The PDK used here is IHP SG13G2 with a modified .lib file: the timing, capacitance and power values were changed, while the .lef, .gds and wire RC files are unchanged. All results below are for the modified .lib, and differ from what the original PDK gives.

[config.mk]
export PLATFORM = ihp-sg13g2
export DESIGN_NAME = sample_sequencer
export DESIGN_NICKNAME = d
export VERILOG_FILES = /design/src/rtl/sample_sequencer_pkg.sv /design/src/rtl/sample_sequencer_rate_divider.sv /design/src/rtl/sample_sequencer.sv
export SDC_FILE = /design/constraint.sdc
export NUM_CORES = 1
export LEC_CHECK = 0
export BUFFER_PORTS_ARGS = -buffer_cell sg13g2_buf_2
export CAP_MARGIN = 25
export CORE_MARGIN = 20
export CORE_UTILIZATION = 35
export DETAILED_ROUTE_END_ITERATION = 7
export LIB_FILES = /design/modified/sg13g2_stdcell_typ_1p20V_25C.lib
export PLACE_DENSITY_LB_ADDON = 0.3
export SLEW_MARGIN = 20
export SYNTH_ARGS = -nofsm -noshare
export SYNTH_HDL_FRONTEND = slang
export SYNTH_SLANG_ARGS = --single-unit
export TNS_END_PERCENT = 1
[constraint.sdc]
create_clock -name clk -period 7.75 [get_ports clk]
set_input_delay 0.775 -clock clk [delete_from_list [all_inputs] [get_ports clk]]
set_output_delay 0.775 -clock clk [all_outputs]
set_load 0.1 [all_outputs]
[src/rtl/sample_sequencer_pkg.sv]
// Shared types and default parameter values for the sample playback sequencer.
package sample_sequencer_pkg;

  typedef enum logic [1:0] {
    ST_IDLE  = 2'd0,
    ST_RUN   = 2'd1,
    ST_DRAIN = 2'd2
  } state_t;

  localparam int DEF_ADDR_W   = 5;
  localparam int DEF_SAMPLE_W = 12;
  localparam int DEF_ACC_W    = 16;
  localparam int DEF_DIV_W    = 16;

endpackage

[src/rtl/sample_sequencer_rate_divider.sv]
// Tick generator: counts 0..period while enabled and flags the terminal count.
module rate_divider
  import sample_sequencer_pkg::*;
#(
  parameter int DIV_W = DEF_DIV_W
) (
  input  logic             clk,
  input  logic             rst_n,
  input  logic             clear,
  input  logic             enable,
  input  logic [DIV_W-1:0] period,
  output logic             tick
);

  logic [DIV_W-1:0] count;

  assign tick = enable && !clear && (count == period);

  always_ff @(posedge clk or negedge rst_n) begin
    if (!rst_n) begin
      count <= '0;
    end else if (clear) begin
      count <= '0;
    end else if (enable) begin
      count <= tick ? '0 : count + DIV_W'(1);
    end
  end

endmodule

[src/rtl/sample_sequencer.sv]
// Phase-accumulator sample playback: fetches samples at a divided rate and
// presents each one two cycles after its read strobe.
//
// state    | meaning
// ---------+--------------------------------------------------------------
// ST_IDLE  | accepting configuration, waiting for start
// ST_RUN   | divider running, one memory read per tick
// ST_DRAIN | stopped, waiting for in-flight reads to deliver their sample
module sample_sequencer
  import sample_sequencer_pkg::*;
#(
  parameter int ADDR_W   = DEF_ADDR_W,
  parameter int SAMPLE_W = DEF_SAMPLE_W,
  parameter int ACC_W    = DEF_ACC_W,
  parameter int DIV_W    = DEF_DIV_W
) (
  input  logic                clk,
  input  logic                rst_n,
  input  logic                start,
  input  logic                stop,
  input  logic                cfg_valid,
  output logic                cfg_ready,
  input  logic [ACC_W-1:0]    cfg_step,
  input  logic [DIV_W-1:0]    cfg_div,
  output logic                mem_read,
  output logic [ADDR_W-1:0]   mem_address,
  input  logic [SAMPLE_W-1:0] mem_sample,
  output logic [SAMPLE_W-1:0] sample_out,
  output logic                sample_valid,
  output logic                wrap,
  output logic                busy
);

  // Reset step advances the address by exactly one entry per tick.
  localparam logic [ACC_W-1:0] STEP_RST = ACC_W'(1) << (ACC_W - ADDR_W);

  state_t             state;
  logic [ACC_W-1:0]   acc;
  logic [ACC_W-1:0]   step_reg;
  logic [DIV_W-1:0]   div_reg;
  logic [ACC_W:0]     acc_sum;
  logic               rd_pend;
  logic               tick;
  logic               div_clear;
  logic               div_enable;

  assign acc_sum    = {1'b0, acc} + {1'b0, step_reg};
  assign cfg_ready  = (state == ST_IDLE);
  assign busy       = (state != ST_IDLE);
  assign div_enable = (state == ST_RUN);
  assign div_clear  = (state != ST_RUN);

  rate_divider #(
    .DIV_W(DIV_W)
  ) u_rate_divider (
    .clk   (clk),
    .rst_n (rst_n),
    .clear (div_clear),
    .enable(div_enable),
    .period(div_reg),
    .tick  (tick)
  );

  always_ff @(posedge clk or negedge rst_n) begin
    if (!rst_n) begin
      state        <= ST_IDLE;
      acc          <= '0;
      step_reg     <= STEP_RST;
      div_reg      <= '0;
      mem_read     <= 1'b0;
      mem_address  <= '0;
      rd_pend      <= 1'b0;
      sample_out   <= '0;
      sample_valid <= 1'b0;
      wrap         <= 1'b0;
    end else begin
      mem_read     <= 1'b0;
      wrap         <= 1'b0;
      // Memory answers one cycle after the strobe; the sample is then registered.
      rd_pend      <= mem_read;
      sample_valid <= rd_pend;
      if (rd_pend) sample_out <= mem_sample;

      case (state)
        ST_IDLE: begin
          if (cfg_valid) begin
            step_reg <= cfg_step;
            div_reg  <= cfg_div;
          end
          if (start) begin
            state <= ST_RUN;
            acc   <= '0;
          end
        end
        ST_RUN: begin
          if (stop) begin
            state <= ST_DRAIN;
          end else if (tick) begin
            mem_read    <= 1'b1;
            mem_address <= acc[ACC_W-1 -: ADDR_W];
            acc         <= acc_sum[ACC_W-1:0];
            wrap        <= acc_sum[ACC_W];
          end
        end
        ST_DRAIN: begin
          if (!mem_read && !rd_pend) state <= ST_IDLE;
        end
        default: state <= ST_IDLE;
      endcase
    end
  end

endmodule

[ihp-sg13g2_excerpts/config.mk]
# From ihp-sg13g2/config.mk (excerpt)
# A value set with ?= is a default, which the design's own settings replace.
export DONT_USE_CELLS += \
sg13g2_lgcp_1 \
sg13g2_sighold \
sg13g2_slgcp_1 \
sg13g2_dfrbp_2
export IO_PLACER_V ?= Metal2
export IO_PLACER_H ?= Metal3
export MIN_ROUTING_LAYER    ?= Metal2
export MAX_ROUTING_LAYER    ?= Metal5
[ihp-sg13g2_excerpts/tech.lef]
# From ihp-sg13g2/lef/sg13g2_tech.lef (excerpt)
LAYER Metal1
  TYPE ROUTING ;
  DIRECTION HORIZONTAL ;
  PITCH 0.42 ;
  WIDTH 0.16 ;
END Metal1
LAYER Metal2
  TYPE ROUTING ;
  DIRECTION VERTICAL ;
  PITCH 0.48 ;
  WIDTH 0.20 ;
END Metal2
LAYER Metal3
  TYPE ROUTING ;
  DIRECTION HORIZONTAL ;
  PITCH 0.42 ;
  WIDTH 0.20 ;
END Metal3
LAYER Metal4
  TYPE ROUTING ;
  DIRECTION VERTICAL ;
  PITCH 0.48 ;
  WIDTH 0.20 ;
END Metal4
LAYER Metal5
  TYPE ROUTING ;
  DIRECTION HORIZONTAL ;
  PITCH 0.42 ;
  WIDTH 0.20 ;
END Metal5
# From ihp-sg13g2/lef/sg13g2_stdcell.lef (excerpt)
SITE CoreSite
  CLASS CORE ;
  SIZE 0.48 BY 3.78 ;
END CoreSite
[ihp-sg13g2_excerpts/setRC.tcl]
# From ihp-sg13g2/setRC.tcl (excerpt)
# Resistance in kohm and capacitance in pF, per um of wire. Final timing uses extracted values instead.
set_layer_rc -layer Metal2 -resistance 2.53519E-03 -capacitance 1.69121E-04
set_layer_rc -layer Metal3 -resistance 1.54329E-03 -capacitance 1.82832E-04
set_layer_rc -layer Metal4 -resistance 6.31424E-04 -capacitance 1.66454E-04
set_layer_rc -layer Metal5 -resistance 6.84051E-04 -capacitance 8.57431E-05
set_wire_rc -signal -resistance 2.07259E-03 -capacitance 1.73072E-04
set_wire_rc -clock -resistance 2.48603E-03 -capacitance 1.44812E-04
[ihp-sg13g2_excerpts/modified/cells.lib]
/* modified .lib (not the original values) */
/* An excerpt, not the whole library; the values are the modified ones that the flow read. Cells:
   for some kinds of gate, the type with the most instances after synthesis of run 1. Some cells of
   the worst setup path after layout of run 1 are included. Delay tables are given for some arcs of
   that path, cut to the rows and columns near its slews and loads. Where several tables fit an
   arc's edges, the slowest sets its delay; tables that set no delay on this path are left out. The
   other tables are samples, cut to their first index points. Everything else is left out. */
/* /design/modified/sg13g2_stdcell_typ_1p20V_25C.lib (modified) */
library (sg13g2_stdcell_typ_1p20V_25C) {
  delay_model : table_lookup;
  capacitive_load_unit (1,pf);
  leakage_power_unit : "1pW";
  time_unit : "1ns";
  voltage_unit : "1V";
  nom_voltage : 1.2;
  power_lut_template (POWER_7x7ds1) {
    variable_1 : input_transition_time;
    variable_2 : total_output_net_capacitance;
  }
  lu_table_template (TIMING_DELAY_7x7ds1) {
    variable_1 : input_net_transition;
    variable_2 : total_output_net_capacitance;
  }
  power_lut_template (passive_POWER_7x1ds1) {
    variable_1 : input_transition_time;
  }
  cell (sg13g2_a21o_1) {
    area : 12.7008;
    cell_leakage_power : 174.126;
    pin (X) {
      direction : "output";
      function : "((A1*A2)+B1)";
    }
    pin (A1) {
      direction : "input";
      capacitance : 0.00307087;
    }
    pin (A2) {
      direction : "input";
      capacitance : 0.00317229;
    }
    pin (B1) {
      direction : "input";
      capacitance : 0.00297374;
    }
  }
  cell (sg13g2_a21oi_1) {
    area : 9.072;
    pin (Y) {
      direction : "output";
      function : "!((A1*A2)+B1)";
      timing () {
        related_pin : "A2";
        timing_sense : negative_unate;
        timing_type : combinational;
        cell_rise (TIMING_DELAY_7x7ds1) {
          index_1 ("0.0966, 0.174, 0.3294");
          index_2 ("0.001, 0.0234");
          values ( \
            "0.0939307, 0.24819", \
            "0.113154, 0.279648", \
            "0.138267, 0.335109" \
          );
        }
      }
    }
    pin (A1) {
      direction : "input";
      capacitance : 0.00340573;
    }
    pin (A2) {
      direction : "input";
      capacitance : 0.00344592;
    }
    pin (B1) {
      direction : "input";
      capacitance : 0.00325247;
    }
  }
  cell (sg13g2_and2_1) {
    area : 9.072;
    cell_leakage_power : 176.141;
    pin (X) {
      direction : "output";
      function : "(A*B)";
      timing () {
        related_pin : "A";
        timing_sense : positive_unate;
        timing_type : combinational;
        cell_rise (TIMING_DELAY_7x7ds1) {
          index_1 ("0.0186, 0.0966");
          index_2 ("0.001, 0.0234, 0.039");
          values ( \
            "0.0742532, 0.151292, 0.200239", \
            "0.110306, 0.188434, 0.237297" \
          );
        }
      }
    }
    pin (A) {
      direction : "input";
      capacitance : 0.00269511;
    }
    pin (B) {
      direction : "input";
      capacitance : 0.00268829;
    }
  }
  cell (sg13g2_buf_1) {
    area : 7.2576;
    cell_leakage_power : 108.111;
    pin (X) {
      direction : "output";
      function : "A";
      timing () {
        related_pin : "A";
        timing_sense : positive_unate;
        timing_type : combinational;
        cell_rise (TIMING_DELAY_7x7ds1) {
          index_1 ("0.6408, 1.263, 2.5074");
          index_2 ("0.039, 0.0648, 0.108");
          values ( \
            "0.461545, 0.574546, 0.763492", \
            "0.565961, 0.67806, 0.867262", \
            "0.716498, 0.830014, 1.01976" \
          );
        }
      }
    }
    pin (A) {
      direction : "input";
      capacitance : 0.00296504;
    }
  }
  cell (sg13g2_dfrbpq_1) {
    area : 48.9888;
    cell_leakage_power : 633.04;
    pin (Q) {
      direction : "output";
      function : "IQ";
      timing () {
        related_pin : "CLK";
        timing_sense : non_unate;
        timing_type : rising_edge;
        cell_fall (TIMING_DELAY_7x7ds1) {
          index_1 ("0.0186, 0.0966");
          index_2 ("0.001, 0.0234");
          values ( \
            "0.174342, 0.236303", \
            "0.21684, 0.278944" \
          );
        }
      }
    }
    pin (CLK) {
      direction : "input";
      capacitance : 0.00382216;
      internal_power () {
        rise_power (passive_POWER_7x1ds1) {
          index_1 ("0.0186, 0.0966, 0.174");
          values ( \
            "0.00905838, 0.00874161, 0.00876326" \
          );
        }
      }
    }
    pin (D) {
      direction : "input";
      capacitance : 0.00195908;
    }
    pin (RESET_B) {
      direction : "input";
      capacitance : 0.00701959;
    }
    ff (IQ,IQN) {
      clear : "RESET_B'";
      clocked_on : "CLK";
      next_state : "D";
    }
  }
  cell (sg13g2_inv_1) {
    area : 5.4432;
    cell_leakage_power : 59.223;
    pin (Y) {
      direction : "output";
      function : "!(A)";
      timing () {
        related_pin : "A";
        timing_sense : negative_unate;
        timing_type : combinational;
        cell_rise (TIMING_DELAY_7x7ds1) {
          index_1 ("0.0186, 0.0966");
          index_2 ("0.001, 0.0234, 0.039");
          values ( \
            "0.0339318, 0.14008, 0.211426", \
            "0.0657251, 0.210175, 0.284364" \
          );
        }
      }
    }
    pin (A) {
      direction : "input";
      capacitance : 0.00412913;
    }
  }
  cell (sg13g2_mux2_1) {
    area : 18.144;
    cell_leakage_power : 450.8;
    pin (X) {
      direction : "output";
      function : "(!S*A0)+(S*A1)";
      timing () {
        related_pin : "A0";
        timing_sense : positive_unate;
        timing_type : combinational;
        cell_rise (TIMING_DELAY_7x7ds1) {
          index_1 ("0.0186, 0.0966, 0.174");
          index_2 ("0.001, 0.0234");
          values ( \
            "0.0878716, 0.166418", \
            "0.127371, 0.206288", \
            "0.154251, 0.234161" \
          );
        }
      }
      internal_power () {
        related_pin : "S";
        rise_power (POWER_7x7ds1) {
          index_1 ("0.0186, 0.0966");
          index_2 ("0.001, 0.0234, 0.039");
          values ( \
            "0.00807833, 0.00841706, 0.00844153", \
            "0.00799703, 0.00831859, 0.00837057" \
          );
        }
      }
    }
    pin (A0) {
      direction : "input";
      capacitance : 0.00272494;
    }
    pin (A1) {
      direction : "input";
      capacitance : 0.00282692;
    }
    pin (S) {
      direction : "input";
      capacitance : 0.0049493;
    }
  }
  cell (sg13g2_nand2_1) {
    area : 7.2576;
    cell_leakage_power : 125.118;
    pin (Y) {
      direction : "output";
      function : "!(A*B)";
    }
    pin (A) {
      direction : "input";
      capacitance : 0.00308795;
    }
    pin (B) {
      direction : "input";
      capacitance : 0.00318659;
    }
  }
  cell (sg13g2_nand3_1) {
    area : 9.072;
    pin (Y) {
      direction : "output";
      function : "!(A*B*C)";
      timing () {
        related_pin : "C";
        timing_sense : negative_unate;
        timing_type : combinational;
        cell_fall (TIMING_DELAY_7x7ds1) {
          index_1 ("0.174, 0.3294, 0.6408");
          index_2 ("0.001, 0.0234");
          values ( \
            "0.199778, 0.500366", \
            "0.246498, 0.590858", \
            "0.307458, 0.74074" \
          );
        }
      }
    }
    pin (A) {
      direction : "input";
      capacitance : 0.00308135;
    }
    pin (B) {
      direction : "input";
      capacitance : 0.00322015;
    }
    pin (C) {
      direction : "input";
      capacitance : 0.00318771;
    }
  }
  cell (sg13g2_nor2_1) {
    area : 7.2576;
    cell_leakage_power : 111.117;
    pin (Y) {
      direction : "output";
      function : "!(A+B)";
    }
    pin (A) {
      direction : "input";
      capacitance : 0.00331434;
    }
    pin (B) {
      direction : "input";
      capacitance : 0.00318178;
    }
  }
  cell (sg13g2_nor3_1) {
    area : 9.072;
    pin (Y) {
      direction : "output";
      function : "!(A+B+C)";
      timing () {
        related_pin : "B";
        timing_sense : negative_unate;
        timing_type : combinational;
        cell_rise (TIMING_DELAY_7x7ds1) {
          index_1 ("0.174, 0.3294");
          index_2 ("0.0234, 0.039, 0.0648, 0.108");
          values ( \
            "0.432427, 0.61492, 0.91594, 1.41872", \
            "0.499051, 0.686027, 0.988286, 1.49125" \
          );
        }
      }
    }
    pin (A) {
      direction : "input";
      capacitance : 0.00328197;
    }
    pin (B) {
      direction : "input";
      capacitance : 0.00329426;
    }
    pin (C) {
      direction : "input";
      capacitance : 0.00315965;
    }
  }
  cell (sg13g2_o21ai_1) {
    area : 9.072;
    cell_leakage_power : 117.775;
    pin (Y) {
      direction : "output";
      function : "!((A1+A2)*B1)";
      timing () {
        related_pin : "A1";
        timing_sense : negative_unate;
        timing_type : combinational;
        cell_rise (TIMING_DELAY_7x7ds1) {
          index_1 ("0.0186, 0.0966");
          index_2 ("0.001, 0.0234");
          values ( \
            "0.0802098, 0.268352", \
            "0.114418, 0.307238" \
          );
        }
      }
    }
    pin (A1) {
      direction : "input";
      capacitance : 0.00407958;
    }
    pin (A2) {
      direction : "input";
      capacitance : 0.00404213;
    }
    pin (B1) {
      direction : "input";
      capacitance : 0.00388365;
    }
  }
  cell (sg13g2_or2_1) {
    area : 9.072;
    cell_leakage_power : 222.896;
    pin (X) {
      direction : "output";
      function : "(A+B)";
    }
    pin (A) {
      direction : "input";
      capacitance : 0.00241938;
    }
    pin (B) {
      direction : "input";
      capacitance : 0.00225118;
    }
  }
  cell (sg13g2_or3_1) {
    area : 12.7008;
    pin (X) {
      direction : "output";
      function : "(A+B+C)";
      timing () {
        related_pin : "B";
        timing_sense : positive_unate;
        timing_type : combinational;
        cell_rise (TIMING_DELAY_7x7ds1) {
          index_1 ("0.0186, 0.0966, 0.174");
          index_2 ("0.001, 0.0234, 0.039");
          values ( \
            "0.11397, 0.236722, 0.316782", \
            "0.185555, 0.309453, 0.389567", \
            "0.232808, 0.359061, 0.439098" \
          );
        }
      }
    }
    pin (A) {
      direction : "input";
      capacitance : 0.00254235;
    }
    pin (B) {
      direction : "input";
      capacitance : 0.00247708;
    }
    pin (C) {
      direction : "input";
      capacitance : 0.00235502;
    }
  }
  cell (sg13g2_xor2_1) {
    area : 14.5152;
    cell_leakage_power : 293.859;
    pin (X) {
      direction : "output";
      function : "(A^B)";
      timing () {
        related_pin : "A";
        timing_sense : positive_unate;
        timing_type : combinational;
        when : "!B";
        cell_fall (TIMING_DELAY_7x7ds1) {
          index_1 ("0.0186, 0.0966, 0.174");
          index_2 ("0.001, 0.0234");
          values ( \
            "0.147264, 0.250639", \
            "0.195858, 0.300937", \
            "0.228519, 0.336509" \
          );
        }
      }
      internal_power () {
        related_pin : "B";
        rise_power (POWER_7x7ds1) {
          index_1 ("0.0186, 0.0966");
          index_2 ("0.001, 0.0234, 0.039");
          values ( \
            "0.00393342, 0.00370165, 0.00358183", \
            "0.00354768, 0.00351695, 0.00343953" \
          );
        }
      }
    }
    pin (A) {
      direction : "input";
      capacitance : 0.00528565;
    }
    pin (B) {
      direction : "input";
      capacitance : 0.00472476;
    }
  }
}
(results with the modified .lib)
Yosys cells after proc, flatten, opt, wreduce, memory -nomap -nowiden
Cells that the tools add are included.
W data, S select, Z words.
{"block": "totals", "regBits": 87, "latchBits": 0, "ram_bits": 0, "rom_bits": 0, "inputBits": 49, "output_inout_bits": 22, "word_cells": 54, "memories": 0}
{"block": "classes", "addsub": 2, "mul": 0, "div": 0, "order_cmp": 0, "n_eq_ne": 9, "shift": 0, "mux": 17, "bitwise_logic": 1, "reduce_logical": 14}
{"cell": "$mux W16", "n": 6}
{"cell": "$pmux W16 S2", "n": 1}
{"cell": "$add A16 B16 Y17", "n": 1}
{"cell": "$add A16 B1 Y16 const B", "n": 1}
{"cell": "$eq A16 B16 Y1", "n": 1}
{"cell": "$ne A2 B2 Y1 const B", "n": 5}
{"cell": "$mux W1", "n": 6}
{"cell": "$mux W2", "n": 3}
{"cell": "$pmux W2 S3", "n": 1}
{"cell": "$reduce_and A3 Y1", "n": 2}
{"cell": "$reduce_bool A2 Y1", "n": 3}
{"cell": "$reduce_and A4 Y1", "n": 1}
{"cell": "$logic_and A1 B1 Y1", "n": 3}
{"cell": "$logic_not A1 Y1", "n": 3}
{"cell": "$eq A2 B1 Y1 const B", "n": 1}
{"cell": "$eq A2 B2 Y1 const B", "n": 1}
{"cell": "$logic_not A2 Y1", "n": 1}
{"cell": "$ne A2 B1 Y1 const B", "n": 1}
{"cell": "$reduce_and A2 Y1", "n": 1}
{"cell": "$not A1 Y1", "n": 1}

Longest topological paths before layout
Gate-level depths: netlist of run 1.
{"block": "depth", "word_depth": 7, "ltp_mapped": 11, "depth_no_buf": 9}

Modules after synthesis
From an unflattened synthesis of run 1, not the netlist that was laid out.
{"block": "unflattened", "hier_cells": 418, "hier_area_um2": 7896.1}
{"module": "sample_sequencer", "instances": 1, "cells_per_inst": 321, "area_per_inst_um2": 6216.0, "seq_area_each_um2": 3478.2}
{"module": "rate_divider", "instances": 1, "cells_per_inst": 97, "area_per_inst_um2": 1680.1, "seq_area_each_um2": 783.8}

Worst setup path before layout of run 1
No wires, ideal clock.
{"block": "synth_path", "path_type": "reg-to-reg", "startpoint": "register state[0]", "endpoint": "register step_reg[14]", "setup_ps": 141, "t_arrival_ps": 3158, "required_ps": 7609, "setup_slack_ps": 4451, "stages_incl_launch_ff": 7, "n_path_buf": 2, "period_less_slack_ps": 3299, "cell_sequence": "dfrbpq_1 -> or2_1 -> inv_1 -> nand2_1 -> buf_1 -> buf_1 -> mux2_1"}
{"block": "synth_via", "elab_chain_len": 2}
{"item": "from (decl)", "line": "sample_sequencer.sv:37", "rtl": "state_t state;"}
{"item": "from (signal assigned)", "line": "sample_sequencer.sv:66", "rtl": "state <= ST_IDLE;"}
{"item": "from (signal assigned)", "line": "sample_sequencer.sv:91", "rtl": "state <= ST_RUN;"}
{"item": "from (signal assigned)", "line": "sample_sequencer.sv:97", "rtl": "state <= ST_DRAIN;"}
{"item": "$logic_not A2 Y1"}
{"item": "named net cfg_ready", "line": "sample_sequencer.sv:22", "rtl": "output logic cfg_ready,"}
{"item": "$reduce_and A2 Y1 (no line)"}
{"item": "to (signal assigned)", "line": "sample_sequencer.sv:87", "rtl": "step_reg <= cfg_step;"}
{"item": "to (decl)", "line": "sample_sequencer.sv:39", "rtl": "logic [ACC_W-1:0] step_reg;"}
The timed path passes the listed nets, and every way through them passes these cells.
A chain may end at the register's enable or synchronous reset.

Worst setup path after layout of run 1
{"block": "layout_path", "startpoint": "register u_rate_divider.count[9]", "endpoint": "register acc[7]"}
{"block": "layout_via", "elab_chain_len": 4}
{"item": "from (decl)", "line": "sample_sequencer_rate_divider.sv:15", "rtl": "logic [DIV_W-1:0] count;"}
{"item": "from (signal assigned)", "line": "sample_sequencer_rate_divider.sv:25", "rtl": "count <= tick ? '0 : count + DIV_W'(1);"}
{"item": "$eq A16 B16 Y1", "line": "sample_sequencer_rate_divider.sv:17", "rtl": "assign tick = enable && !clear && (count == period);"}
{"item": "$logic_and A1 B1 Y1", "line": "sample_sequencer_rate_divider.sv:17"}
{"item": "$ne A2 B2 Y1 (no line)"}
{"item": "$reduce_and A4 Y1 (no line)"}
{"item": "to (signal assigned)", "line": "sample_sequencer.sv:101", "rtl": "acc <= acc_sum[ACC_W-1:0];"}
{"item": "to (decl)", "line": "sample_sequencer.sv:38", "rtl": "logic [ACC_W-1:0] acc;"}
No other way between the ends.

Cells and area after synthesis of run 1, for the excerpt's cell types
{"lib_cell": "dfrbpq_1", "n": 87, "total_area_um2": 4262.0}
{"lib_cell": "mux2_1", "n": 48, "total_area_um2": 870.9}
{"lib_cell": "nor2_1", "n": 45, "total_area_um2": 326.6}
{"lib_cell": "o21ai_1", "n": 31, "total_area_um2": 281.2}
{"lib_cell": "nand2_1", "n": 30, "total_area_um2": 217.7}
{"lib_cell": "xor2_1", "n": 29, "total_area_um2": 420.9}
{"lib_cell": "nand3_1", "n": 15, "total_area_um2": 136.1}
{"lib_cell": "a21o_1", "n": 14, "total_area_um2": 177.8}
{"lib_cell": "a21oi_1", "n": 14, "total_area_um2": 127.0}
{"lib_cell": "nor3_1", "n": 10, "total_area_um2": 90.7}
{"lib_cell": "or2_1", "n": 9, "total_area_um2": 81.6}
{"lib_cell": "buf_1", "n": 9, "total_area_um2": 65.3}
{"lib_cell": "inv_1", "n": 9, "total_area_um2": 49.0}
{"lib_cell": "and2_1", "n": 7, "total_area_um2": 63.5}
{"lib_cell": "or3_1", "n": 2, "total_area_um2": 25.4}
{"lib_cell": "other types (21)", "n": 69, "total_area_um2": 907.1}
{"lib_cell": "all cells", "n": 428, "total_area_um2": 8103.0}

Slew, load and delay along the final worst setup path of run 1
Extracted parasitics: loads include the wires, and delays are computed at the effective capacitance, not at the whole load.
{"block": "layout_path_start", "path_type": "reg-to-reg", "launch_clock_arrival_ns": 0.5675}
{"lib_cell": "dfrbpq_1", "arc": "CLK to Q", "edge_in_out": "rise to fall", "wire_delay_in_ns": 0.0000, "in_slew_ns": 0.0581, "fanout": 4, "load_cap_pF": 0.0202, "cell_delay_ns": 0.2490, "t_out_ns": 0.8165}
{"lib_cell": "xor2_1", "arc": "A to X", "edge_in_out": "fall to fall", "wire_delay_in_ns": 0.0001, "in_slew_ns": 0.0788, "fanout": 2, "load_cap_pF": 0.0124, "cell_delay_ns": 0.2380, "t_out_ns": 1.0547}
{"lib_cell": "nor4_1", "arc": "B to Y", "edge_in_out": "fall to rise", "wire_delay_in_ns": 0.0003, "in_slew_ns": 0.1590, "fanout": 1, "load_cap_pF": 0.0053, "cell_delay_ns": 0.2676, "t_out_ns": 1.3226}
{"lib_cell": "nand3_1", "arc": "B to Y", "edge_in_out": "rise to fall", "wire_delay_in_ns": 0.0000, "in_slew_ns": 0.2098, "fanout": 2, "load_cap_pF": 0.0090, "cell_delay_ns": 0.3218, "t_out_ns": 1.6444}
{"lib_cell": "nor3_1", "arc": "B to Y", "edge_in_out": "fall to rise", "wire_delay_in_ns": 0.0001, "in_slew_ns": 0.2381, "fanout": 6, "load_cap_pF": 0.0405, "cell_delay_ns": 0.6616, "t_out_ns": 2.3061}
{"lib_cell": "buf_1", "arc": "A to X", "edge_in_out": "rise to rise", "wire_delay_in_ns": 0.0009, "in_slew_ns": 0.7022, "fanout": 8, "load_cap_pF": 0.0450, "cell_delay_ns": 0.4976, "t_out_ns": 2.8046}
{"lib_cell": "nand3_1", "arc": "C to Y", "edge_in_out": "rise to fall", "wire_delay_in_ns": 0.0005, "in_slew_ns": 0.3010, "fanout": 1, "load_cap_pF": 0.0053, "cell_delay_ns": 0.3018, "t_out_ns": 3.1069}
{"lib_cell": "a21oi_1", "arc": "A2 to Y", "edge_in_out": "fall to rise", "wire_delay_in_ns": 0.0001, "in_slew_ns": 0.1803, "fanout": 1, "load_cap_pF": 0.0035, "cell_delay_ns": 0.1326, "t_out_ns": 3.2396}
{"lib_cell": "or3_1", "arc": "B to X", "edge_in_out": "rise to rise", "wire_delay_in_ns": 0.0000, "in_slew_ns": 0.0837, "fanout": 1, "load_cap_pF": 0.0022, "cell_delay_ns": 0.1803, "t_out_ns": 3.4199}
{"block": "layout_path_end", "t_arrival_ns": 3.4199, "required_ns": 8.1842, "setup_slack_ns": 4.7644}

(results with the modified .lib)
==> results of run 1 <==
final cells by class:
class	count	area [um2]	share of cell area [%]
Clock buffer	17	749	7.85
Clock inverter	9	49.0	0.513
Inverter	9	49.0	0.513
Multi-Input combinational cell	317	3620	37.9
Sequential cell	87	4260	44.6
Timing Repair Buffer	95	816	8.55
stage by stage:
step | instance area (um2) | hold WS (ns) | total power, mW
final | 9550 | 0.276 | 1.27
after floorplan | 8100 | 0.276 | 0.777
after global routing | 9550 | 0.283 | 1.32
after detailed placement | 8750 | 0.262 | 0.839
after CTS | 9550 | 0.266 | 1.28
after global placement | 8750 | 0.261 | 0.836
cells by family after synthesis:
logic type      after synthesis  synth area share, %
compound gates               66                 8.40
flops                        87                 52.6
xor+xnor                     43                 7.70
simple gates                160                 17.8
buf+inv                      24                 2.71
mux                          48                 10.7
report_power, final:
part | switching (mW) | internal, mW
Sequential | 0.0526 | 0.573
Combinational | 0.118 | 0.0844
Clock | 0.178 | 0.259
Total | 0.349 | 0.916
worst max-delay path by stage:
stage / from / end / slack, ns / depth (start not counted)
global route: u_rate_divider.count[9] / acc[7] / 4.42 / 8
finish: u_rate_divider.count[9] / acc[7] / 4.76 / 8
detailed placement: u_rate_divider.count[9] / acc[7] / 4.77 / 8
floorplan: state[0] / step_reg[14] / 4.45 / 6
CTS: u_rate_divider.count[9] / acc[15] / 4.72 / 10
global placement: rst_n / u_rate_divider.count[9] / 4.85 / 5
cell usage in the layout, fill, tap and decap left out, types with 15 or more instances in the layout:
cell type  instances
dfrbpq_1          87
buf_2             70
mux2_1            48
nor2_1            45
o21ai_1           31
nand2_1           30
xor2_1            29
buf_1             25
inv_1             18
buf_16            16
nand3_1           15
critical path, cell delays in order, from the launching register on:
cell and delay [ns]:
dfrbpq_1 0.25, xor2_1 0.24, nor4_1 0.27, nand3_1 0.32
nor3_1 0.66, buf_1 0.50, nand3_1 0.30, a21oi_1 0.13
or3_1 0.18
routing by layer:
layer / vias to the layer above / track usage, % / share of wire (%)
Metal5: - / 0 / 0
Metal4: 0 / 0 / 0.94
Metal3: 26 / 8.88 / 45
Metal2: 1515 / 13.6 / 54
Metal1: 1766 / - / -
==> results.sh, run 1 <==
export IMPL_synth_cell_type_count=36
export IMPL_yosysMostFrequentCell="dfrbpq_1"
export IMPL_tns_ns=0
export IMPL_tightest_slew_ns=0.702
export IMPL_final_util_pct=42.7
export IMPL_cts_reportedPaths_clkPinSlew_ns=0.06
export IMPL_dieArea_um2=36900
export IMPL_grt_overflow_total=0
export IMPL_reg2reg_depth=8
export IMPL_syn_inst=428
export IMPL_postCtsHoldBufs=0
export IMPL_setup_ws_ns=4.76
export IMPL_clock_fmax_ghz=0.335
export IMPL_min_from="mem_read"
export IMPL_fin_cells=534
export IMPL_finalCritPeriodShare_pct=38.5
export IMPL_whs_endpoint="rd_pend"
export IMPL_wl_per_cell_um=27.6
export IMPL_wl_metal2_um=7970
export IMPL_fin_skew_ns=0.00809
export IMPL_ys_flop_type="dfrbpq_1"
export IMPL_wl_metal3_um=6630
export IMPL_cp_max_fo=8
export IMPL_cp_arrival_ns=3.42
export IMPL_gp_congestion=0.495
export IMPL_synth_seq_cells=87
export IMPL_rr_startpoint="u_rate_divider.count[9]"
export IMPL_relSlewSlack_pct=72.0
export IMPL_min_path_cells=0
export IMPL_clockBufferDepth=2
export IMPL_tritoncts="done"
export IMPL_die_h_um=192
export IMPL_ir_drop_mv=1.08
export IMPL_postRouteAntennaNets=0
export IMPL_rsz0062_at_grt="false"
export IMPL_portBuffers=70
export IMPL_synth_top_area_share_pct=52.6
export IMPL_grt_start_max_net_pins=17
export IMPL_p_leak_nw=1290
export IMPL_pwr_density_cell_nw_per_um2=133
export IMPL_antenna_cells=0
export IMPL_drt_vias_per_instance=6.19
export IMPL_slew_violations=0
export IMPL_taps=0
export IMPL_antenna_found_initial=0
export IMPL_cp_start_kind="flip-flop"
export IMPL_cts_root_buf="buf_8"
export IMPL_cp_end_kind="flip-flop"
export IMPL_firstDrtPassIters=4
export IMPL_grt_usage_pct=5.48
export IMPL_numCtsBuffers=17
export IMPL_coreArea_um2=22400
export IMPL_syn_nets=477
export IMPL_yosysWarnings=1
export IMPL_die_w_um=192
export IMPL_hpwlAfterDp_um=11600
export IMPL_hold_violations=0
export IMPL_synth_seq_area_share_pct=52.6
export IMPL_pre_cts_ws_ns=4.77
export IMPL_grt_pass1_vias=3428
export IMPL_cap_viol_max_count=0
export IMPL_area_growth_pct=17.8
export IMPL_period_needed_ns=2.99
export IMPL_drt_iter0_drc=129
export IMPL_synth_area_per_cell_um2=18.9
export IMPL_drive_gt1_share_pct=18.2
export IMPL_placementRows=39
export IMPL_initial_utilization_pct=36.2
export IMPL_numClockSinks=87
export IMPL_cts_resized=0
export IMPL_violations="fanout limit"
export IMPL_metal4_length_um=139
export IMPL_grt_pass1_wl_um=22800
export IMPL_synth_area_leaders="dfrbpq_1, mux2_1, xor2_1"
export IMPL_hold_path_class="reg -> reg"
export IMPL_path_class="reg -> reg"
export IMPL_wl_um=14700
export IMPL_cts_setup_buffers=0
export IMPL_cp_required_ns=8.18
export IMPL_vias=3307
export IMPL_synth_common_cells="dfrbpq_1, mux2_1, nor2_1"
export IMPL_top_level_ports=71
export IMPL_htree_levels=4
export IMPL_fillCellCount=1368
export IMPL_r2r_end="acc[7]"
export IMPL_yosysTopAreaCell="dfrbpq_1"
export IMPL_finalSetupViolCount=0
export IMPL_reg2reg_slack_ns=4.76
export IMPL_placed_cells=508
export IMPL_clkLatencyLatePin_ns=0.57
export IMPL_drv_fanout=1
export IMPL_syn_cell_area_um2=8100
export IMPL_status="finished with violations"
export IMPL_route_detailed_drc=0
export IMPL_nNetsFinal=576
(Power assumes the default switching activity.)
==> run 2: changes to the inputs <==
Clock period 7.75 ns to 3 ns, I/O delays scaled along.
(results with the modified .lib)
==> results.sh, run 2 (synthesized netlist as in run 1, its figures left out) <==
export IMPL_status="finished with violations"
export IMPL_violations="fanout limit"
export IMPL_grt_pass1_vias=3804
export IMPL_tightest_slew_ns=0.568
export IMPL_hpwlAfterDp_um=11900
export IMPL_clock_fmax_ghz=0.349
export IMPL_grt_use_metal2_pct=15.2
export IMPL_final_common_cell="dfrbpq_1"
export IMPL_clockBufferDepth=2
export IMPL_stdcell_area_um2=10500
export IMPL_drt_iter0_drc=130
export IMPL_fillCellCount=1287
export IMPL_cap_viol_max_count=0
export IMPL_htree_levels=4
export IMPL_nNetsFinal=648
export IMPL_clkLatencyLatePin_ns=0.59
export IMPL_cts_root_buf="buf_8"
export IMPL_r2r_end="acc[15]"
export IMPL_top_level_ports=71
export IMPL_seqCellArea_um2=4270
export IMPL_slew_violations=0
export IMPL_cts_reportedPaths_clkPinSlew_ns=0.06
export IMPL_cp_end_kind="flip-flop"
export IMPL_reg2reg_depth=9
export IMPL_most_common_layout_cells="dfrbpq_1, buf_2, buf_1, mux2_1, nor2_1"
export IMPL_numClockSinks=87
export IMPL_ir_drop_mv=2.83
export IMPL_drt_vias_per_instance=5.96
export IMPL_placementRows=39
export IMPL_vias=3614
export IMPL_rr_startpoint="step_reg[1]"
export IMPL_route_detailed_drc=0
export IMPL_p_leak_nw=1220
export IMPL_grt_use_metal4_pct=0
export IMPL_initial_utilization_pct=36.2
export IMPL_area_growth_pct=29.5
export IMPL_antenna_found_initial=0
export IMPL_fin_skew_ns=0.0170
export IMPL_pwr_density_cell_nw_per_um2=318
export IMPL_coreArea_um2=22400
export IMPL_tritoncts="done"
export IMPL_cp_max_fo=7
export IMPL_globalRoute_busiestLayer="Metal2"
export IMPL_grt_overflow_total=0
export IMPL_cp_arrival_ns=3.29
export IMPL_hold_path_class="in -> async"
export IMPL_drive_gt1_share_pct=17.5
export IMPL_post_dp_cell_area_um2=8860
export IMPL_hold_violations=0
export IMPL_antenna_cells=0
export IMPL_gp_congestion=0.492
export IMPL_report_power_total_mw=3.34
export IMPL_multi_input_area_um2=3630
export IMPL_grt_pass1_wl_um=24900
export IMPL_portBuffers=70
export IMPL_period_needed_ns=2.87
export IMPL_die_w_um=192
export IMPL_taps=0
export IMPL_grt_start_max_net_pins=17
export IMPL_wl_um=16100
export IMPL_cp_required_ns=3.43
export IMPL_dieArea_um2=36900
export IMPL_firstDrtPassIters=4
export IMPL_numCtsBuffers=17
export IMPL_finalCritPeriodShare_pct=95.6
export IMPL_relSlewSlack_pct=77.4
export IMPL_finalSetupViolCount=0
export IMPL_path_class="reg -> reg"
export IMPL_postRouteAntennaNets=0
export IMPL_reg2reg_slack_ns=0.13
export IMPL_drv_fanout=1
export IMPL_cp_start_kind="flip-flop"
export IMPL_wl_per_cell_um=26.6
export IMPL_grt_util_metal3_pct=9.40
export IMPL_grt_usage_pct=5.99
export IMPL_die_h_um=192
run 2: cell count changes in the layout (fill, tap and decap cells not counted), moves of 2 or more:
cell,delta
dlygate4sd3_1,+44
buf_1,+25
dfrbpq_1,-4
dfrbpq_2,+4
buf_2,+2
run 2: layer usage:
layer / up-vias / wire length [um]
Metal1: 1914 / -
Metal2: 1632 / 8850
Metal3: 68 / 6950
Metal4: 0 / 339
Metal5: - / 0
run 2: worst max-delay path by stage:
stage / startpoint / end / slack [ns] / cells after the start
after floorplan: state[0] / step_reg[14] / 0.03 / 6
after global placement: step_reg[2] / acc[15] / 0.26 / 9
after detailed placement: step_reg[4] / acc[15] / 0.14 / 9
after CTS: step_reg[4] / acc[15] / 0.11 / 9
after global routing: step_reg[1] / acc[15] / -0.03 / 9
final: step_reg[1] / acc[15] / 0.13 / 9
run 2: cell type report:
type	instances	area share [%]
Sequential cell	87	40.7
Clock buffer	17	7.14
Multi-Input combinational cell	317	34.5
Timing Repair Buffer	167	16.7
Clock inverter	9	0.467
Inverter	9	0.484
run 2: per-stage QoR:
step           utilization [%]  setup TNS (ns)  hold WS (ns)  setup slack, ns  cells
3_3_place_gp              39.6               0         0.249            0.258    521
4_1_cts                   46.4               0        0.0368            0.109    591
3_5_place_dp              39.6               0         0.251            0.138    521
6_report                  46.9               0        0.0660            0.132    606
2_1_floorplan                -               0         0.276           0.0281    428
5_1_grt                   46.9         -0.0266        0.0485          -0.0266    606
run 2: power breakdown:
group	internal, mW	switching (mW)	total (mW)
logic	0.256	0.328	0.584
clock network	0.672	0.467	1.14
registers	1.48	0.135	1.62
run 2: worst max-delay path, cell delays in order, from the launching register on:
cell      delay (ns)
dfrbpq_1        0.29
a22oi_1         0.15
nor4_1          0.37
or4_1           0.44
nand2_2         0.16
a22oi_1         0.33
or4_2           0.34
nand4_1         0.28
o21ai_1         0.18
nand3_1         0.17
run 2: repair_timing:
action	in CTS	in global routing
setup endpoints to repair	0	1
endpoints found under the hold margin	44	0
setup buffers	0	16
hold buffers	44	0
resized for setup	0	5
==> run 3: changes to the inputs <==
Settings changed: CORE_ASPECT_RATIO set to 1.1, HOLD_SLACK_MARGIN set to 0.06.
(results with the modified .lib)
==> results.sh, run 3 (synthesized netlist as in run 1, its figures left out) <==
export IMPL_status="finished with violations"
export IMPL_violations="fanout limit"
export IMPL_fin_skew_ns=0.0164
export IMPL_cp_num_buf_inv=0
export IMPL_slew_violations=0
export IMPL_setup_worst_path_start="acc[2]"
export IMPL_cp_max_fo=6
export IMPL_setup_ws_ns=0.225
export IMPL_cp_end_kind="flip-flop"
export IMPL_path_class="reg -> reg"
export IMPL_area_growth_pct=28.0
export IMPL_portBuffers=70
export IMPL_wl_per_cell_um=26.3
export IMPL_cpMaxStageDelayCell="or4_1"
export IMPL_relSlewSlack_pct=76.3
export IMPL_pwr_density_cell_nw_per_um2=319
export IMPL_finalCritPeriodShare_pct=92.5
export IMPL_drv_fanout=1
export IMPL_hold_violations=0
export IMPL_p_comb_share_pct=16.9
export IMPL_die_w_um=185
export IMPL_period_needed_ns=2.78
export IMPL_ir_drop_mv=5.90
export IMPL_numClockSinks=87
export IMPL_route_detailed_drc=0
export IMPL_firstDrtPassIters=4
export IMPL_critPathTopFamily="simple AND/OR/NAND/NOR gates"
export IMPL_postRouteAntennaNets=0
export IMPL_whs_ns=0.0824
export IMPL_top_level_ports=71
export IMPL_rr_startpoint="acc[2]"
export IMPL_wl_metal2_um=8870
export IMPL_coreArea_um2=22400
export IMPL_drt_iter0_drc=168
export IMPL_drt_vias_per_instance=5.91
export IMPL_grt_pass1_wl_um=24400
export IMPL_pre_cts_ws_ns=0.132
export IMPL_hpwlAfterDp_um=11700
export IMPL_grt_pass1_vias=3720
export IMPL_reg2reg_slack_ns=0.22
export IMPL_tns_ns=0
export IMPL_seqPwrFrac_pct=48.7
export IMPL_metal4_length_um=309
export IMPL_wl_um=15400
export IMPL_internal_power_mw=2.40
export IMPL_cts_resized=0
export IMPL_worstPathCellList="nand2_1 > a221oi_1 > or4_1 > nand2_2 > a22oi_1 > or4_2 > nand4_1 > o21ai_1 > nand3_1"
export IMPL_initial_utilization_pct=36.2
export IMPL_cp_arrival_ns=3.19
export IMPL_die_h_um=200
export IMPL_grt_overflow_total=0
export IMPL_vias=3476
export IMPL_nNetsFinal=630
export IMPL_most_common_layout_cells="dfrbpq_1, buf_2, mux2_1, dlygate4sd3_1, nor2_1"
export IMPL_tritoncts="done"
export IMPL_cts_root_buf="buf_8"
export IMPL_reg2reg_depth=9
export IMPL_gp_congestion=0.495
export IMPL_final_common_cell="dfrbpq_1"
export IMPL_hold_path_class="in -> async"
export IMPL_dieArea_um2=36900
export IMPL_cp_depth=9
export IMPL_drive_gt1_share_pct=17.5
export IMPL_cts_reportedPaths_clkPinSlew_ns=0.06
export IMPL_dr_max_layer_used="Metal4"
export IMPL_clockBufferDepth=2
export IMPL_grt_start_max_net_pins=17
export IMPL_clkLatencyLatePin_ns=0.58
export IMPL_antenna_found_initial=0
export IMPL_grt_usage_pct=5.89
export IMPL_p_leak_nw=1250
export IMPL_tightest_slew_ns=0.594
export IMPL_numCtsBuffers=17
export IMPL_cp_required_ns=3.41
export IMPL_cp_slowest_stage_delay_ns=0.37
export IMPL_r2r_end="acc[15]"
export IMPL_finalSetupViolCount=0
export IMPL_wl_metal3_um=6270
export IMPL_clock_fmax_ghz=0.360
export IMPL_cp_start_kind="flip-flop"
export IMPL_pwr_share_clk_pct=34.4
export IMPL_taps=0
export IMPL_worstSetupEndpoint="acc[15]"
export IMPL_cap_viol_max_count=0
export IMPL_antenna_cells=0
export IMPL_swShare_pct=27.6
export IMPL_htree_levels=4
export IMPL_placementRows=41
export IMPL_switching_power_mw=0.913
-- run 3: changes by cell type in the layout (fill, tap and decap cells not counted), sizes merged --
cell         previous run  this run
dlygate4sd3            44        46
buf                   140       120
-- run 3: area by class of cell --
cell class	count	area, um2
fill	1267	12000
sequential	87	4260
multi-input combinational	317	3620
timing repair buffer	149	1640
clock buffer	17	749
inverter	9	50.8
clock inverter	9	49.0
-- run 3: timing repair --
| action | CTS | global route |
|---|---|---|
| hold buffers | 46 | 0 |
| endpoints found under the hold margin | 46 | 0 |
| setup buffers | 0 | 4 |
| endpoints found under the setup margin | 0 | 1 |
-- run 3: worst register-to-register path, stage delays in order, from the launching register on --
cell and delay [ns]:
dfrbpq_1 0.29, nand2_1 0.28, a221oi_1 0.30, or4_1 0.37, nand2_2 0.16, a22oi_1 0.26, or4_2 0.35, nand4_1 0.26
o21ai_1 0.18, nand3_1 0.16
-- run 3: per-layer routing --
layer | track usage (%) | vias to the layer above
Metal5 | 0 | -
Metal4 | 0.0245 | 0
Metal3 | 8.57 | 61
Metal2 | 15.8 | 1542
Metal1 | - | 1873
-- run 3: worst min path at each step --
stage | to | start | depth (start not counted) | slack, ns
global placement | rd_pend | mem_read | 0 | 0.27
floorplan | sample_valid | rd_pend | 0 | 0.28
CTS | u_rate_divider.count[1] | rst_n | 1 | 0.07
global route | u_rate_divider.count[1] | rst_n | 1 | 0.09
finish | u_rate_divider.count[1] | rst_n | 1 | 0.08
detailed placement | rd_pend | mem_read | 0 | 0.26
-- run 3: metrics by stage --
stage          area [um2]  power (mW)  util, %  std cells
2_1_floorplan        8100        2.01        -        428
3_3_place_gp         8790        2.16     39.3        512
3_5_place_dp         8790        2.17     39.3        512
4_1_cts             10300        3.34     46.2        584
5_1_grt             10400        3.46     46.3        588
6_report            10400        3.31     46.3        588
-- run 3: power groups by stage --
| stage | Combinational, mW | Clock (mW) | Sequential (mW) |
|---|---|---|---|
| CTS | 0.562 | 1.16 | 1.62 |
| global placement | 0.522 | 0 | 1.63 |
| floorplan | 0.381 | 0 | 1.63 |
| detailed placement | 0.527 | 0 | 1.64 |
| finish | 0.559 | 1.14 | 1.61 |
| global route | 0.615 | 1.21 | 1.64 |
